<file path="src/rtl/moonbase_bus_responder.sv">
// Target side of the 4-bit CPU nibble bus: address latch, 256x4 RAM, device writes, host loader.
// Optional code-bank write protection is enabled by defining MOONBASE_WRITE_PROTECT_EN.
module moonbase_bus_responder #(
    parameter int unsigned HOLD_CYCLES = 2,
    parameter bit          DEV_WR_REG  = 1'b1
) (
    input  logic       clk,
    input  logic       reset_n,
    input  logic [7:0] cpu_out,
    output logic [5:0] cpu_in,
    output logic       cpu_reset,
    output logic [6:0] dev_addr,
    output logic [3:0] dev_wdata,
    output logic       dev_wr,
    input  logic [1:0] dev_rdata,
    input  logic       ld_start,
    input  logic       ld_valid,
    output logic       ld_ready,
    input  logic [7:0] ld_addr,
    input  logic [3:0] ld_data,
    input  logic       ld_done,
    output logic       wp_err
);

    localparam int unsigned CntW = $clog2(HOLD_CYCLES + 1);

    typedef enum logic [1:0] {StHold, StRun, StLoad} state_e;

    state_e          state_q, state_d;
    logic [CntW-1:0] hold_cnt_q, hold_cnt_d;
    logic [6:0]      latch_q;
    logic [3:0]      mem [256];

    logic       strobe;
    logic       bus_bank;
    logic       in_run;
    logic       cpu_ram_wr_req;
    logic       cpu_ram_wr;
    logic       dev_hit;
    logic [7:0] rd_addr;
    logic [7:0] wr_addr;
    logic [3:0] ram_rdata;

    assign strobe   = cpu_out[7];
    assign bus_bank = cpu_out[6];
    assign in_run   = (state_q == StRun);

    // While strobing, the CPU is fetching code, so reads come from bank 1.
    assign rd_addr   = {strobe | bus_bank, latch_q};
    assign wr_addr   = {bus_bank, latch_q};
    assign ram_rdata = mem[rd_addr];
    assign cpu_in    = {dev_rdata, ram_rdata};

    assign cpu_ram_wr_req = in_run & ~strobe & ~cpu_out[5];
    assign dev_hit        = in_run & ~strobe & ~cpu_out[4];

    assign cpu_reset = (state_q != StRun);
    assign ld_ready  = (state_q == StLoad);

    always_comb begin
        state_d    = state_q;
        hold_cnt_d = hold_cnt_q;
        unique case (state_q)
            StHold: begin
                if (ld_start) begin
                    state_d = StLoad;
                end else if (hold_cnt_q == CntW'(1)) begin
                    state_d = StRun;
                end else begin
                    hold_cnt_d = hold_cnt_q - CntW'(1);
                end
            end
            StRun: begin
                if (ld_start) state_d = StLoad;
            end
            StLoad: begin
                if (ld_done) begin
                    state_d    = StHold;
                    hold_cnt_d = CntW'(HOLD_CYCLES);
                end
            end
            default: state_d = StHold;
        endcase
    end

    always_ff @(posedge clk or negedge reset_n) begin
        if (!reset_n) begin
            state_q    <= StHold;
            hold_cnt_q <= CntW'(HOLD_CYCLES);
            latch_q    <= 7'd0;
        end else begin
            state_q    <= state_d;
            hold_cnt_q <= hold_cnt_d;
            if (strobe) latch_q <= cpu_out[6:0];
        end
    end

`ifdef MOONBASE_WRITE_PROTECT_EN
    logic wp_err_q;

    assign cpu_ram_wr = cpu_ram_wr_req & ~bus_bank;
    assign wp_err     = wp_err_q;

    always_ff @(posedge clk or negedge reset_n) begin
        if (!reset_n) begin
            wp_err_q <= 1'b0;
        end else if (cpu_ram_wr_req && bus_bank) begin
            wp_err_q <= 1'b1;
        end else if (ld_start) begin
            wp_err_q <= 1'b0;
        end
    end
`else
    assign cpu_ram_wr = cpu_ram_wr_req;
    assign wp_err     = 1'b0;
`endif

    // RAM is not reset; the loader owns it outside RUN.
    always_ff @(posedge clk) begin
        if (state_q == StLoad && ld_valid) begin
            mem[ld_addr] <= ld_data;
        end else if (cpu_ram_wr) begin
            mem[wr_addr] <= cpu_out[3:0];
        end
    end

    if (DEV_WR_REG) begin : g_dev_reg
        logic       dev_wr_q;
        logic [6:0] dev_addr_q;
        logic [3:0] dev_wdata_q;

        always_ff @(posedge clk or negedge reset_n) begin
            if (!reset_n) begin
                dev_wr_q    <= 1'b0;
                dev_addr_q  <= 7'd0;
                dev_wdata_q <= 4'd0;
            end else begin
                dev_wr_q <= dev_hit;
                if (dev_hit) begin
                    dev_addr_q  <= latch_q;
                    dev_wdata_q <= cpu_out[3:0];
                end
            end
        end

        assign dev_wr    = dev_wr_q;
        assign dev_addr  = dev_addr_q;
        assign dev_wdata = dev_wdata_q;
    end else begin : g_dev_comb
        assign dev_wr    = dev_hit;
        assign dev_addr  = latch_q;
        assign dev_wdata = cpu_out[3:0];
    end

endmodule

</file>
<file path="config.mk">
export PLATFORM = asap7
export DESIGN_NAME = moonbase_bus_responder
export DESIGN_NICKNAME = d
export VERILOG_FILES = /design/src/rtl/moonbase_bus_responder.sv
export SDC_FILE = /design/constraint.sdc
export NUM_CORES = 1
export LEC_CHECK = 0
export CORE_MARGIN = 1.5
export CORE_UTILIZATION = 60
export CORNER = TC
export CTS_CLUSTER_DIAMETER = 15
export DETAILED_ROUTE_END_ITERATION = 8
export DONT_BUFFER_PORTS = 1
export PLACE_DENSITY_LB_ADDON = 0.05
export SETUP_SLACK_MARGIN = 30.0
export SYNTH_ARGS = -nofsm -noshare
export SYNTH_HDL_FRONTEND = slang
export SYNTH_SLANG_ARGS = --single-unit
</file>
<file path="constraint.sdc">
# times in ps, capacitances in fF
create_clock -name clk -period 525 [get_ports clk]
set_clock_uncertainty 10 [all_clocks]
set_input_delay 52.5 -clock clk [delete_from_list [all_inputs] [get_ports clk]]
set_output_delay 52.5 -clock clk [all_outputs]
set_load 10 [all_outputs]
</file>
==> results.cfg, run 1 <==
[status]
status = finished, violations left
violations = setup timing

[detailed_routing]
first_iter_violations = 1175
firstDrtPassIters = 4
drt_wl_total_um = 19100
post_drt_wl_per_cell_um = 3.22
route.detailed.drc = 0
via_per_inst = 8.72
ant_nets = 0
vias = 51800

[cells_and_area]
multi_input_area_um2 = 385
drive_gt1_frac = 0.436
fin_util = 0.625
area_growth_pct = 3.18
num_antenna_cells = 0
fillers = 6339
regArea_um2 = 307
nNetsFinal = 5598
final_area_um2 = 775

[clock_network]
cts_tree = done
cts_made_buffers = 56
cts_sinks = 1047
cts-root-buf = BUFx8
htreeDepth = 2
clkTransAtPathRegs_ps = 20
clock_latency_ps = 112
clockBufferDepth = 3

[power_and_ir_drop]
powerDensity_nw_per_um2 = 6930
p_total_uw = 5370
max-vdd-ir-drop_v = 0.00366
p_leak_uw = 0.807

[critical_path]
r2r-start = state_q[0]
slowest_delay_ps = 75
criticalPathCategory = reg -> out
cp_common_cell = BUFx12f
rr_worst_depth = 7
path_cells = BUFx3, BUFx12f, BUFx12f, BUFx12f, OA211x2, OA21x2, OR3x1, OA21x2, AO21x1, AO32x1, OR4x1, BUFx6f
cp_max_fo = 25
crit_arrival_ps = 572
required_ps = 463
path_delay_family = compound AO/OA/AOI/OAI gates
cp-start-kind = register
cp.buffers_inverters = 5
cpMaxStageDelayCell = DFFASRHQNx1
end_kind = output pin
r2r_slack_ps = 46
r2r-end = mem[166][2]

[synth]
synth_comb_area_leader = compound AO/OA/AOI/OAI gates
syn_area_um2 = 751
synth-simple-area-share = 0.241
synthFlopType = DFFHQNx1
ys_seq_elements = 1047
synthArstFlopShare = 0.0220
synth_compound_area_frac = 0.271
synthAdderAreaFrac = 0
synthCells = 5818
seq_area_frac_synth = 0.409
ys_warn_count = 1
synth_cell_types = 41
syn_avg_cell_area_um2 = 0.129
synth_xor_area_frac = 0

[global_route]
grt-ovfl-total = 0
grt_pass1_vias = 43200
grt_usage = 0.146
grt_max_degree = 79
grt_pass1_wl_um = 26800

[placement]
dp.final_hpwl_um = 11300
place_area_um2 = 731
numPortBuffers = 0
gp_congestion = 0.587
place_ws_ps = 14.7

[floorplan]
die_area_um2 = 1470
start_util = 0.606
core_area_um2 = 1240
dieWidth_um = 38.4
rows = 130
die_h_um = 38.4
pin_count = 48

[timing]
setup_ws_ps = -110
period_share = 1.21
slew_violations = 0
fmax_ghz = 1.58
grt_setup_unrepaired = yes
hold_viol = 0
relSlewSlack = 0.372
setup_viol = 4
min_period_ps = 635
tightest_slew_ps = 201

[run]
drv_cap = 0

[hold_path]
hp-class = in -> reg
holdPathStages = 4
min_from = cpu_out[7]
min_to = latch_q[1]
-- power breakdown --
group	internal, uW	leakage, uW	switching, uW
sequential	2540	0.222	78.4
clock	935	0.0369	840
combinational	460	0.548	521
total	3930	0.807	1440
-- tightest hold or removal path, delay by kind of cell --
family	cells	cell delay [ps]
AOI/OAI and AO/OA	1	23
buffers and inverters	2	43
and+or+nand+nor	1	26
-- per-layer routing --
layer	track usage	vias to the layer above	wire, um
M7	0	-	0
M6	0.000831	0	18
M5	0.0238	12	446
M4	0.0314	306	2270
M3	0.302	3567	9310
M2	0.351	29100	7090
M1	-	18800	-
-- worst max-delay path by stage --
stage | start | end | slack [ps] | depth (start not counted)
floorplan | latch_q[0] | cpu_in[2] | 76 | 11
finish | latch_q[1] | cpu_in[2] | -110 | 12
detailed placement | latch_q[0] | cpu_in[2] | 15 | 11
global placement | latch_q[0] | cpu_in[2] | 18 | 11
CTS | latch_q[0] | cpu_in[2] | -93 | 12
global route | latch_q[1] | cpu_in[2] | -120 | 12
-- state kept, by name, summed over array words and instances (netlist names) --
register    cells
dev_wr          1
mem          1024
dev_addr        7
dev_wdata       4
state_q         2
latch_q         7
hold_cnt_q      2
-- cells in the mapped netlist, types with 6 or more instances --
cell,n,share of area
AND2x2,269,0.031
AND3x1,23,0.0027
AND4x1,6,0.00082
AO21x1,347,0.040
AO221x1,9,0.0017
AO32x1,7,0.0011
AO33x2,20,0.0039
AOI211x1,77,0.018
AOI21x1,40,0.0062
BUFx2,325,0.032
BUFx3,254,0.030
BUFx4f,21,0.0033
BUFx6f,15,0.0029
DFFASRHQNx1,23,0.012
DFFHQNx1,1024,0.40
INVx1,181,0.011
NAND2x1,1265,0.15
NOR2x1,9,0.0010
OA211x2,266,0.041
OA21x2,1073,0.15
OA33x2,19,0.0037
OAI21x1,17,0.0026
OAI22x1,21,0.0041
OR2x2,393,0.046
OR3x1,65,0.0076
OR4x1,24,0.0033
-- cell families (layout without fill, tap and decap cells) --
family,count (synthesis),count (layout)
flops,1047,1047
compound gates,1907,1907
other cells,2,24
simple gates,2060,2060
buf+inv,802,573
-- final cells by class --
class | count | share of cell area
Multi-Input combinational cell | 3967 | 0.497
Sequential cell | 1047 | 0.397
Timing Repair Buffer | 285 | 0.0496
Clock buffer | 87 | 0.0299
Tap cell | 326 | 0.0123
Inverter | 185 | 0.0113
Clock inverter | 11 | 0.00141
Tie cell | 24 | 0.00135
Timing Repair inverter | 5 | 0.000847
-- cell usage in the layout, fill, tap and decap left out, drive strengths merged --
cell type,count
AOI211,77
BUF,372
DFFASRHQN,23
AO21,349
OAI22,21
OR4,24
AOI221,1
OA211,266
AND3,23
NAND3,1
AO22,3
NOR2,9
TIELO,1
OR3,65
AND5,1
OA22,2
CKINVDC,2
OR2,394
AND2,269
TIEHI,23
OAI21,17
OA221,1
OR5,3
OA21,1073
DFFHQN,1024
AO32,7
AOI21,40
OA33,19
AO221,9
AO33,20
NAND2,1265
AND4,6
AOI22,2
INV,199
-- what timing repair did --
item / CTS / global route
pin swaps: 9 / 28
hold buffers: 55 / 0
setup buffers: 18 / 14
gates cloned: 17 / 18
hold endpoints to repair: 45 / 0
endpoints found under the setup margin: 4 / 4
gates resized for setup: 49 / 59
-- stage by stage --
step / hold slack [ps] / std cells / setup TNS, ps
CTS: 1.68 / 5905 / -349
global placement: 22.1 / 5717 / 0
finish: 9.28 / 5937 / -405
detailed placement: 22.1 / 5717 / 0
global route: 3.88 / 5937 / -449
floorplan: 15.8 / 5840 / 0
Note: power is estimated with default switching activity, not from simulation.
==> run 2: changes to the inputs <==
PLACE_DENSITY = 0.78   (was default)
PLACE_DENSITY_LB_ADDON = default   (was 0.05)
==> run 2 against run 1 <==
The run still ends with setup timing unresolved. Critical path depth down 1. First-iteration DRC count grew 9.4%. Wire length decreased by 7.7%. Clock power barely moved. Clock-buffer cell count rose by 4. Sequential power barely moved. Combinational power is 5.3% lower. Via count is 1.6% lower. Critical endpoint is now cpu_in[1]. Largest cell class unchanged.
==> results.cfg, run 2 (synthesis results as in run 1) <==
[cells_and_area]
instances_no_fill = 5893
nNetsFinal = 5549
final_area_um2 = 765
final_cell_mix = NAND2x1, OA21x2, DFFHQNx1
fin_util = 0.617
largest_reg_flops = 1024
area_growth_pct = 1.84
num_antenna_cells = 0
regMostFlops = mem
drive_gt1_frac = 0.431
final_common_cell = NAND2x1

[placement]
dp.final_hpwl_um = 10700
numPortBuffers = 0
placed_cells = 5708
place_area_um2 = 730
gp_congestion = 0.599

[status]
status = finished, violations left
violations = setup timing

[critical_path]
end_kind = output pin
criticalPathCategory = reg -> out
cp_max_fo = 44
required_ps = 463
r2r_slack_ps = 60
r2r-start = state_q[0]
cp-endpoint = cpu_in[1]
rr_worst_depth = 8
crit_arrival_ps = 566
cp-start-kind = register
cp-startpoint = latch_q[1]
r2r-end = mem[85][0]

[clock_network]
clock_latency_ps = 115
clkTransAtPathRegs_ps = 20
cts_tree = done
cts_made_buffers = 55
htreeDepth = 2
cts-root-buf = BUFx8
cts_sinks = 1047
clockBufferDepth = 3

[run]
drv_cap = 0

[timing]
setup_viol = 4
hold_viol = 0
period_share = 1.20
tightest_slew_ps = 200
min_period_ps = 629
grt_setup_unrepaired = yes
setup_ws_ps = -104
slew_violations = 0
relSlewSlack = 0.374
fmax_ghz = 1.59
holdWs_ps = 7.97

[floorplan]
pin_count = 48
core_area_um2 = 1240
die_h_um = 38.4
start_util = 0.606
die_area_um2 = 1470
dieWidth_um = 38.4
rows = 130

[global_route]
grt_max_degree = 74
m4_usage = 0.0271
grt_pass1_wl_um = 25800
grt-ovfl-total = 0
grt_usage = 0.137
gr-usage-m2 = 0.332
use_m3 = 0.285
grt_pass1_vias = 44000
grt-busiest-layer = M2

[power_and_ir_drop]
powerDensity_nw_per_um2 = 6940
p_total_uw = 5310
max-vdd-ir-drop_v = 0.00466
p_leak_uw = 0.790

[detailed_routing]
ant_nets = 0
wirelength_m2_um = 6450
drt_wl_total_um = 17700
vias = 50900
via_per_inst = 8.64
route.m4.wl_um = 2120
first_iter_violations = 1285
wl_m3_um = 8600
post_drt_wl_per_cell_um = 3.00
firstDrtPassIters = 4
route.detailed.drc = 0

[hold_path]
hp-class = in -> reg
==> run 2: worst min path at each step <==
| stage | from | end | slack (ps) | cells after the start |
|---|---|---|---|---|
| after floorplan | reset_n | hold_cnt_q[1] | 16 | 0 |
| after global placement | reset_n | dev_addr[2] | 22 | 0 |
| after detailed placement | reset_n | dev_addr[2] | 22 | 0 |
| after CTS | ld_data[3] | mem[202][3] | 0.7 | 3 |
| after global routing | ld_start | state_q[1] | 0.7 | 5 |
| final | ld_start | state_q[1] | 8 | 5 |
==> run 2: what timing repair did <==
item	CTS	global route
cloned	9	3
pin swaps	11	15
setup endpoints to repair	4	4
hold buffers	54	0
gates resized for setup	38	8
setup buffers	13	4
hold endpoints to repair	60	0
==> run 2: worst max-delay path, stage by stage (launching register included) <==
cell and delay (ps):
DFFASRHQNx1 64, BUFx6f 28, INVx6 12, BUFx12f 22, OA211x2 59, OA21x2 25
OR3x1 33, OA211x2 37, AO21x1 22, AO32x1 40, AO221x1 48, BUFx6f 31
==> run 2: area by class of cell <==
class | instances | area, um^2
Fill cell | 6046 | 475
Multi-Input combinational cell | 3967 | 385
Sequential cell | 1047 | 307
Timing Repair Buffer | 241 | 29.1
Clock buffer | 91 | 22.9
Tap cell | 326 | 9.51
Inverter | 185 | 8.65
Clock inverter | 11 | 1.56
Tie cell | 24 | 1.05
Timing Repair inverter | 1 | 0.117
==> run 2: power by group <==
part	switching (uW)	internal (uW)	total, uW
Combinational	500	429	929
Sequential	79.0	2530	2610
Clock	848	918	1770
Total	1430	3880	5310
==> run 2: metrics by stage <==
| step | setup slack (ps) | TNS [ps] |
|---|---|---|
| after global placement | 15.1 | 0 |
| after floorplan | 76.3 | 0 |
| after global routing | -111 | -430 |
| after CTS | -99.0 | -383 |
| final | -104 | -394 |
| after detailed placement | 19.3 | 0 |
==> run 2: routing by layer <==
metal | vias up | share of wire
M1 | 18700 | -
M2 | 28400 | 0.37
M3 | 3567 | 0.49
M4 | 343 | 0.12
M5 | 6 | 0.027
M6 | 4 | 0.00011
M7 | - | 0.000057
